<file path="src/rtl/country_sensor_interface.sv">
`default_nettype none
// ============================================================================
// Module      : country_sensor_interface
// Description : Loop-detector front end for the country road. Synchronizes and
//               debounces the raw loop, raises x until the request is served,
//               and counts vehicles that arrive while a request is pending.
// Revision    : 1.0 - initial release
// ============================================================================
module country_sensor_interface #(
    parameter int         DEBOUNCE_CYCLES  = 4,
    parameter int         MIN_SERVE_CYCLES = 8,
    parameter int         CNT_W            = 8,
    parameter logic [1:0] GREEN_CODE       = 2'b10
) (
    input  logic             clk,
    input  logic             rst,
    input  logic             loop_raw,
    input  logic [1:0]       country_light,
    output logic             x,
    output logic [CNT_W-1:0] car_count,
    output logic             served_pulse,
    output logic [1:0]       state
);

    typedef enum logic [1:0] {
        IDLE  = 2'b00,
        REQ   = 2'b01,
        SERVE = 2'b10,
        CLEAR = 2'b11
    } state_t;

    localparam logic [7:0]       c_deb_last   = 8'(DEBOUNCE_CYCLES - 1);
    localparam logic [7:0]       c_serve_load = 8'(MIN_SERVE_CYCLES);
    localparam logic [CNT_W-1:0] c_cnt_max    = '1;
    localparam logic [CNT_W-1:0] c_cnt_one    = CNT_W'(1);

    logic             r_s1, r_s2, r_filt, r_filt_d;
    logic [7:0]       r_deb_cnt;
    logic [7:0]       r_timer;
    logic             r_latch;
    state_t           r_state;
    logic             r_x, r_served_pulse;
    logic [CNT_W-1:0] r_car_count;

    logic             w_filt_next, w_flip, w_arrival, w_green;
    state_t           w_state_next;
    logic [7:0]       w_timer_next;
    logic [CNT_W-1:0] w_cnt_next;
    logic             w_latch_next;

    // filt only moves after s2 has disagreed with it for DEBOUNCE_CYCLES samples
    assign w_flip      = (r_s2 != r_filt) && (r_deb_cnt == c_deb_last);
    assign w_filt_next = w_flip ? r_s2 : r_filt;
    assign w_arrival   = r_filt & ~r_filt_d;
    assign w_green     = (country_light == GREEN_CODE);

    always_ff @(posedge clk) begin
        if (rst) begin
            r_s1      <= 1'b0;
            r_s2      <= 1'b0;
            r_filt    <= 1'b0;
            r_filt_d  <= 1'b0;
            r_deb_cnt <= '0;
        end else begin
            r_s1     <= loop_raw;
            r_s2     <= r_s1;
            r_filt   <= w_filt_next;
            r_filt_d <= r_filt;
            if (r_s2 != r_filt && !w_flip) begin
                r_deb_cnt <= r_deb_cnt + 8'd1;
            end else begin
                r_deb_cnt <= '0;
            end
        end
    end

    always_comb begin
        w_state_next = r_state;
        w_timer_next = r_timer;
        w_cnt_next   = r_car_count;
        w_latch_next = r_latch;
        unique case (r_state)
            IDLE: begin
                if (w_arrival) begin
                    w_state_next = REQ;
                    w_cnt_next   = c_cnt_one;
                end
            end
            REQ: begin
                if (w_arrival && r_car_count != c_cnt_max) begin
                    w_cnt_next = r_car_count + c_cnt_one;
                end
                if (w_green) begin
                    w_state_next = SERVE;
                    w_timer_next = c_serve_load;
                end
            end
            SERVE: begin
                if (r_timer != '0) begin
                    w_timer_next = r_timer - 8'd1;
                end
                if (!w_green || (r_timer == '0 && !r_filt)) begin
                    w_state_next = CLEAR;
                    w_cnt_next   = '0;
                    w_latch_next = 1'b0;
                end
            end
            CLEAR: begin
                if (w_arrival) begin
                    w_latch_next = 1'b1;
                end
                // an arrival on the exit cycle itself still re-opens a request
                if (!w_green) begin
                    w_latch_next = 1'b0;
                    if (r_latch || w_arrival) begin
                        w_state_next = REQ;
                        w_cnt_next   = c_cnt_one;
                    end else begin
                        w_state_next = IDLE;
                        w_cnt_next   = '0;
                    end
                end
            end
            default: w_state_next = IDLE;
        endcase
    end

    always_ff @(posedge clk) begin
        if (rst) begin
            r_state        <= IDLE;
            r_timer        <= '0;
            r_latch        <= 1'b0;
            r_car_count    <= '0;
            r_x            <= 1'b0;
            r_served_pulse <= 1'b0;
        end else begin
            r_state        <= w_state_next;
            r_timer        <= w_timer_next;
            r_latch        <= w_latch_next;
            r_car_count    <= w_cnt_next;
            r_x            <= (w_state_next == REQ) ||
                              ((w_state_next == SERVE) && ((w_timer_next != '0) || w_filt_next));
            r_served_pulse <= (w_state_next == CLEAR) && (r_state != CLEAR);
        end
    end

    assign x            = r_x;
    assign car_count    = r_car_count;
    assign served_pulse = r_served_pulse;
    assign state        = r_state;

endmodule
`default_nettype wire

</file>
<file path="config.mk">
export PLATFORM = ihp-sg13g2
export DESIGN_NAME = country_sensor_interface
export DESIGN_NICKNAME = d
export VERILOG_FILES = /design/src/rtl/country_sensor_interface.sv
export SDC_FILE = /design/constraint.sdc
export NUM_CORES = 1
export LEC_CHECK = 0
export BUFFER_PORTS_ARGS = -buffer_cell sg13g2_buf_2
export CORE_ASPECT_RATIO = 1.2
export CORE_MARGIN = 17
export CORE_UTILIZATION = 50
export CTS_CLUSTER_SIZE = 8
export DETAILED_ROUTE_END_ITERATION = 7
export PLACE_DENSITY = 0.7
export SYNTH_ARGS = -nofsm -noshare
export SYNTH_HDL_FRONTEND = slang
export SYNTH_SLANG_ARGS = --single-unit
</file>
<file path="constraint.sdc">
create_clock -name clk -period 1.6 [get_ports clk]
set_clock_uncertainty 0.05 [all_clocks]
set_input_delay 0.08 -clock clk [delete_from_list [all_inputs] [get_ports clk]]
set_output_delay 0.08 -clock clk [all_outputs]
set_load 0.01 [all_outputs]
</file>
==> results.yml, run 1 <==
sta:
  grt_setup_unrepaired: "false"
  hold_viol_final: 0
  setup_ws_ns: 0.1071
  drv_fanout: 0
  min_period_ns: 1.493
  setup_tns_ns: 0
  tightest_slew_ns: 0.2264
  fmax_mhz: 669.8
  max_slew_margin: 0.9097
  finalMaxSlewViolations: 0
  whs_ns: 0.08215
  setup_violations: 0
  post-route-period-util: 0.9331
die:
  top_level_ports: 17
  initial_core_util: 0.5198
  core_area_sq_um: 6468
  die_y_um: 123.8
  tapCellCount: 0
  die_x_um: 108.9
  fp-row-count: 23
  die_area_sq_um: 13480
clocking:
  cts_buffers: 9
  htree_levels: 3
  clkTransAtPathRegs_ns: 0.05
  clk_latency_ns: 0.23
  cts_buffer_depth: 2
  cts_sinks: 33
  cts_tree: "built"
  cts_root_buffer: "buf_4"
drt:
  vias: 1590
  metal2_length_mm: 3.026
  wirelength_mm: 5.393
  vias_per_cell: 5.521
  first_pass_iters: 6
  drcViolationCount: 0
  wl_metal4_um: 239
  dr_wl_metal3_mm: 2.127
  wire_per_inst_um: 18.73
  antenna_left: 0
  initialDrtViolationCount: 213
  maxUsedRoutingLayer: "Metal4"
synthesis:
  syn_inst: 212
  synth_cell_types: 35
  ys_seq_elements: 33
  ys_warn_count: 1
  yosysSeqAreaShare: 0.4809
  syn_area_sq_um: 3362
  syn_area_per_cell_sq_um: 15.86
outcome:
  outcome: "completed"
setup_path:
  worst_setup_path_end_kind: "flop"
  critPathTopFamily: "simple AND/OR/NAND/NOR gates"
  path_max_fanout: 6
  crit_type: "flop to flop"
  arrival_ns: 1.55
  worstPathRequired_ns: 1.65
  critPathBufInv: 2
  max_stage_delay_ns: 0.26
  critPathMostFrequentCell: "buf_1"
  crit_chain: "nor4_2 -> nand4_1 -> a221oi_1 -> buf_1 -> buf_1 -> or2_2 -> and4_1"
  cp_slowest_cell: "a221oi_1"
  cp-start-kind: "flop"
placed_design:
  placed_area_sq_um: 3727
  preCtsSetupSlack_ns: 0.05622
  gp_congestion: 0.4659
  dp_hpwl_mm: 4.110
  portBuffers: 16
grt:
  track_usage: 0.06023
  gr-total-overflow: 0
  grt_pass1_vias: 1565
  grt_max_degree: 9
  antenna_found_initial: 0
  grt_pass1_wl_mm: 9.028
min_path:
  hold_class: "input port to flop"
final_layout:
  diodes: 0
  area_delta_synth_final_pct: 17.75
  fin_nets: 288
  final_layout_size_suffix_gt1_frac: 0.1076
  postLayoutCellArea_sq_um: 3959
  n_fill_cell: 357
  fin_util: 0.6121
run:
  drv_cap: 0
power:
  power_density_nw_per_um2: 398.1
  peakVddDrop_mv: 5.056
  power_leakage_nw: 169.5
==> stage by stage <==
step / power, mW / instances
floorplan: 1.151 / 244
global placement: 1.158 / 266
detailed placement: 1.158 / 266
CTS: 1.591 / 284
global route: 1.630 / 288
finish: 1.576 / 288
==> what timing repair did <==
| item | in CTS | in global routing |
|---|---|---|
| hold endpoints to repair | 4 | 0 |
| setup buffers | 0 | 4 |
| hold buffers | 2 | 0 |
| gates resized for setup | 0 | 1 |
| endpoints found under the setup margin | 0 | 4 |
==> per-layer routing <==
layer | vias up | global-route usage
Metal5 | - | 0
Metal4 | 0 | 0
Metal3 | 41 | 0.07910
Metal2 | 664 | 0.1758
Metal1 | 885 | -
==> placed cells by master, fill, tap and decap left out, drive strengths merged <==
master | synthesis | final
a21o | 6 | 6
a21oi | 19 | 19
a221oi | 6 | 6
a22oi | 2 | 2
and2 | 3 | 3
and3 | 1 | 1
and4 | 2 | 2
buf | 8 | 43
dfrbpq | 33 | 33
dlygate4sd3 | 0 | 2
inv | 12 | 19
mux2 | 1 | 1
nand2 | 22 | 22
nand2b | 7 | 7
nand3 | 10 | 10
nand3b | 4 | 4
nand4 | 5 | 5
nor2 | 25 | 25
nor2b | 6 | 6
nor3 | 6 | 6
nor4 | 5 | 5
o21ai | 11 | 11
or2 | 3 | 3
or3 | 3 | 3
or4 | 3 | 3
tiehi | 1 | 33
xnor2 | 3 | 3
xor2 | 5 | 5
==> cell families after synthesis <==
logic type,after synthesis,synth area share
and+or+nand+nor,105,0.2871
AOI/OAI and AO/OA,44,0.1360
DFF,33,0.4809
buffers and inverters,20,0.05397
xor gates and xnor gates,8,0.03454
muxes,1,0.005397
other,1,0.002159
==> final timing paths <==
path                         start  slack (ns)            to  depth (start not counted)
setup reg to reg        r_timer[5]        0.11  car_count[0]                          7
setup / recovery        r_timer[5]        0.11  car_count[0]                          7
hold / removal    country_light[0]        0.08      state[1]                          4
hold reg to reg               r_s1        0.21          r_s2                          1
==> cells in the mapped netlist <==
master	instances	area, sq um
dfrbpq_1	33	1617
a221oi_1	6	87.09
nand2b_1	7	63.50
and2_1	3	27.22
nor2b_1	5	45.36
nor3_1	5	45.36
nand3_1	10	90.72
nor3_2	1	16.33
nor4_1	4	43.55
nand4_1	5	54.43
nand2_1	22	159.7
or2_1	2	18.14
buf_2	1	9.072
o21ai_1	11	99.79
nor2b_2	1	12.70
or3_1	3	38.10
nand3b_1	4	50.80
a21oi_1	19	172.4
mux2_1	1	18.14
and4_1	2	29.03
buf_8	2	47.17
or4_1	3	43.55
and3_1	1	12.70
nor2_1	25	181.4
tiehi	1	7.258
or2_2	1	10.89
buf_4	3	43.55
a22oi_1	2	21.70
xnor2_1	3	43.55
xor2_1	5	72.58
a21o_1	6	76.20
nor4_2	1	21.77
buf_1	2	14.52
inv_2	1	7.258
inv_1	11	59.88
==> cell type report <==
class | count | area [sq um] | share of cell area
sequential | 33 | 1617 | 0.4083
multi-input combinational | 158 | 1557 | 0.3932
inverter | 12 | 67.13 | 0.01696
timing repair buffer | 36 | 310.3 | 0.07837
clock inverter | 7 | 38.10 | 0.009624
tie | 33 | 239.5 | 0.06049
clock buffer | 9 | 130.6 | 0.03300
==> flip-flops by register name (all words and copies together), names as in the netlist, 2 cells and up <==
signal and flops:
car_count 8, r_timer 8, r_deb_cnt 8, state 2
==> power breakdown <==
part / internal, mW / switching (mW)
registers: 1.12 / 0.000913
clock network: 0.219 / 0.209
logic: 0.00960 / 0.0209
total: 1.35 / 0.231
==> worst min-delay path: cells and delay by family <==
| kind | cells | cell delay [ns] |
|---|---|---|
| buffers and inverters | 1 | 0.06 |
| AOI/OAI and AO/OA | 1 | 0.06 |
| and+or+nand+nor | 2 | 0.14 |
Note: power is estimated with default switching activity, not from simulation.
==> run 2: changes to the inputs <==
--- a/config.mk
+++ b/config.mk
@@ -5,13 +5,14 @@
 export SDC_FILE = /design/constraint.sdc
 export NUM_CORES = 1
 export LEC_CHECK = 0
+export ABC_AREA = 1
 export BUFFER_PORTS_ARGS = -buffer_cell sg13g2_buf_2
 export CORE_ASPECT_RATIO = 1.2
 export CORE_MARGIN = 17
 export CORE_UTILIZATION = 50
 export CTS_CLUSTER_SIZE = 8
 export DETAILED_ROUTE_END_ITERATION = 7
-export PLACE_DENSITY = 0.7
+export PLACE_DENSITY = 0.71
 export SYNTH_ARGS = -nofsm -noshare
 export SYNTH_HDL_FRONTEND = slang
 export SYNTH_SLANG_ARGS = --single-unit
==> run 2 against run 1 <==
Compared with the run above:
- count of clock-buffer cells in the layout stayed put
- non-clock buffer count is 9 lower
- worst setup slack better by 0.0044 ns
- clock power is 2% lower
- global-route usage is 0.40 points lower
- combinational power is 4% lower
- final cell count is 6.9% higher
- sequential power hardly changed
- flip-flop and latch count stayed put
- synthesized cell count is 12% higher
- worst hold slack worse by 0.035 ns
- largest power group unchanged
==> results.yml, run 2 <==
clocking:
  cts_buffer_depth: 2
  cts_root_buffer: "buf_4"
  clk_latency_ns: 0.22
  clkTransAtPathRegs_ns: 0.04
  cts_tree: "built"
  cts_sinks: 33
  cts_buffers: 9
  htree_levels: 3
min_path:
  min_to: "r_timer[7]"
  hold_class: "input port to flop"
  holdPathStages: 3
  hold_start: "rst"
placed_design:
  gp_congestion: 0.4693
  preCtsSetupSlack_ns: 0.01376
  dp_hpwl_mm: 3.815
  portBuffers: 16
sta:
  post-route-period-util: 0.9303
  tightest_slew_ns: 0.2972
  finalMaxSlewViolations: 0
  max_slew_margin: 0.8815
  fmax_mhz: 671.8
  drv_fanout: 0
  setup_violations: 0
  setup_tns_ns: 0
  hold_viol_final: 0
  grt_setup_unrepaired: "true"
  min_period_ns: 1.488
  setup_ws_ns: 0.1115
  whs_ns: 0.04722
power:
  p_total_mw: 1.566
  power_density_nw_per_um2: 407.0
  p_int_mw: 1.345
  power.switching_uw: 220.7
  p_clk_frac: 0.267
  p_comb_frac: 0.019
  power_leakage_nw: 147.6
  peakVddDrop_mv: 4.239
  power_frac_seq: 0.714
  swShare: 0.1409
die:
  die_area_sq_um: 13140
  die_y_um: 122.2
  tapCellCount: 0
  die_x_um: 107.5
  core_area_sq_um: 6067
  initial_core_util: 0.5347
  top_level_ports: 17
  fp-row-count: 22
synthesis:
  yosysSeqAreaShare: 0.4983
  synth_ff_type: "dfrbpq_1"
  synth_cell_types: 23
  ys_warn_count: 1
  netlist.area_leader.share: 0.4983
  syn_area_per_cell_sq_um: 13.69
  synth_top_area_cell: "dfrbpq_1"
  synth_area_leaders: "dfrbpq_1 50%, nor2_1 12%, nand2_1 6.9%, inv_1 6.0%, a21oi_1 5.6%"
  yosysMostFrequentCell: "nor2_1"
  syn_inst: 237
  synth_common_cells: "53 x nor2_1, 36 x inv_1, 33 x dfrbpq_1"
  ys_seq_elements: 33
  syn_area_sq_um: 3244
grt:
  grt_use_metal4: 0
  grt_max_degree: 9
  gr-total-overflow: 0
  busiest_layer: "Metal2"
  grt_pass1_wl_mm: 7.848
  track_usage: 0.05625
  grt_use_metal2: 0.1535
  grt_pass1_vias: 1448
  grt_use_metal3: 0.08022
  antenna_found_initial: 0
drt:
  vias_per_cell: 4.821
  drcViolationCount: 0
  wire_per_inst_um: 15.75
  first_pass_iters: 4
  initialDrtViolationCount: 47
  wirelength_mm: 4.850
  vias: 1485
  antenna_left: 0
setup_path:
  worst_setup_path_end_kind: "flop"
  critPathMostFrequentCell: "nand2_2"
  crit_type: "flop to flop"
  path_max_fanout: 8
  r2r_setup_slack_ns: 0.11
  critPathBufInv: 1
  rr_startpoint: "r_timer[0]"
  arrival_ns: 1.55
  regToRegEndpoint: "car_count[4]"
  reg2reg_depth: 11
  crit_chain: "nor2_2 -> nand3_1 -> nor2b_2 -> nand3_1 -> o21ai_1 -> nand2_2 -> nand2_2 -> nand2_2 -> buf_4 -> o21ai_1 -> nor2_1"
  cp-start-kind: "flop"
  max_stage_delay_ns: 0.21
  worstPathRequired_ns: 1.66
  cp_slowest_cell: "dfrbpq_1"
  critPathTopFamily: "simple AND/OR/NAND/NOR gates"
outcome:
  outcome: "completed"
final_layout:
  area_delta_synth_final_pct: 18.62
  fin_nets: 308
  final_layout_size_suffix_gt1_frac: 0.1104
  final_common_cell: "nor2_1"
  most-common-layout-cells: "53 x nor2_1, 43 x inv_1, 33 x dfrbpq_1, 33 x tiehi, 31 x nand2_1"
  diodes: 0
run:
  drv_cap: 0
run 2: cell types whose count changed in the layout (fill, tap and decap cells not counted), sizes merged, moves of 4 or more:
cell,delta
a21o,-5
a221oi,-6
buf,-8
inv,+24
nand2,+12
nand2b,-5
nand3,-6
nor2,+31
nor3,+9
nor4,-5
xor2,-4
run 2: final cells by class:
cell class              instances  area, sq um
tie cells                      33        239.5
clock buffers                   9        130.6
inverters                      36        196.0
clock inverters                 7        38.10
flip-flops and latches         33         1617
fillers                       356         2219
repair buffers                 27        241.3
multi-input cells             163         1386
run 2: power by group through the flow:
| stage | Sequential [mW] | Clock, mW | Combinational (mW) |
|---|---|---|---|
| global route | 1.12 | 0.470 | 0.0337 |
| detailed placement | 1.13 | 0 | 0.0265 |
| CTS | 1.12 | 0.436 | 0.0279 |
| global placement | 1.13 | 0 | 0.0262 |
| finish | 1.12 | 0.419 | 0.0292 |
| floorplan | 1.13 | 0 | 0.0193 |
run 2: worst max path at each step:
stage	from	to	slack [ns]	cells past startpoint
4_1_cts	r_timer[0]	car_count[1]	0.006	11
2_1_floorplan	car_count[0]	car_count[0]	0.26	13
3_3_place_gp	r_timer[0]	car_count[4]	0.10	11
6_report	r_timer[0]	car_count[4]	0.11	11
5_1_grt	r_timer[0]	car_count[4]	-0.01	11
3_5_place_dp	r_timer[0]	car_count[4]	0.01	11
run 2: worst reg2reg max path: stages, from the launching register on:
cell and delay, ns:
dfrbpq_1 0.21, nor2_2 0.09, nand3_1 0.15, nor2b_2 0.09
nand3_1 0.11, o21ai_1 0.19, nand2_2 0.09, nand2_2 0.05
nand2_2 0.10, buf_4 0.12, o21ai_1 0.08, nor2_1 0.05
run 2: logic make-up after synthesis:
kind of cell / after synthesis / share of synthesized area
AND/OR/NAND/NOR: 123 / 0.3048
other: 1 / 0.002237
XOR/XNOR: 4 / 0.01790
buffers and inverters: 40 / 0.07439
flip-flops: 33 / 0.4983
AO/OA/AOI/OAI: 36 / 0.1023
run 2: metal layers:
layer	routed length, um	share of wire
Metal5	0	0
Metal4	49	0.010
Metal3	1850	0.38
Metal2	2951	0.61
run 2: what timing repair did:
item,CTS,global route
hold buffers,1,0
setup buffers,0,3
endpoints found under the setup margin,0,7
gates resized for setup,0,3
hold endpoints to repair,1,0
run 2: stage by stage:
step / cells / instance area (sq um) / util
5_1_grt: 308 / 3848 / 0.6343
4_1_cts: 305 / 3812 / 0.6283
3_3_place_gp: 288 / 3627 / 0.5978
2_1_floorplan: 269 / 3476 / -
3_5_place_dp: 288 / 3627 / 0.5978
6_report: 308 / 3848 / 0.6343
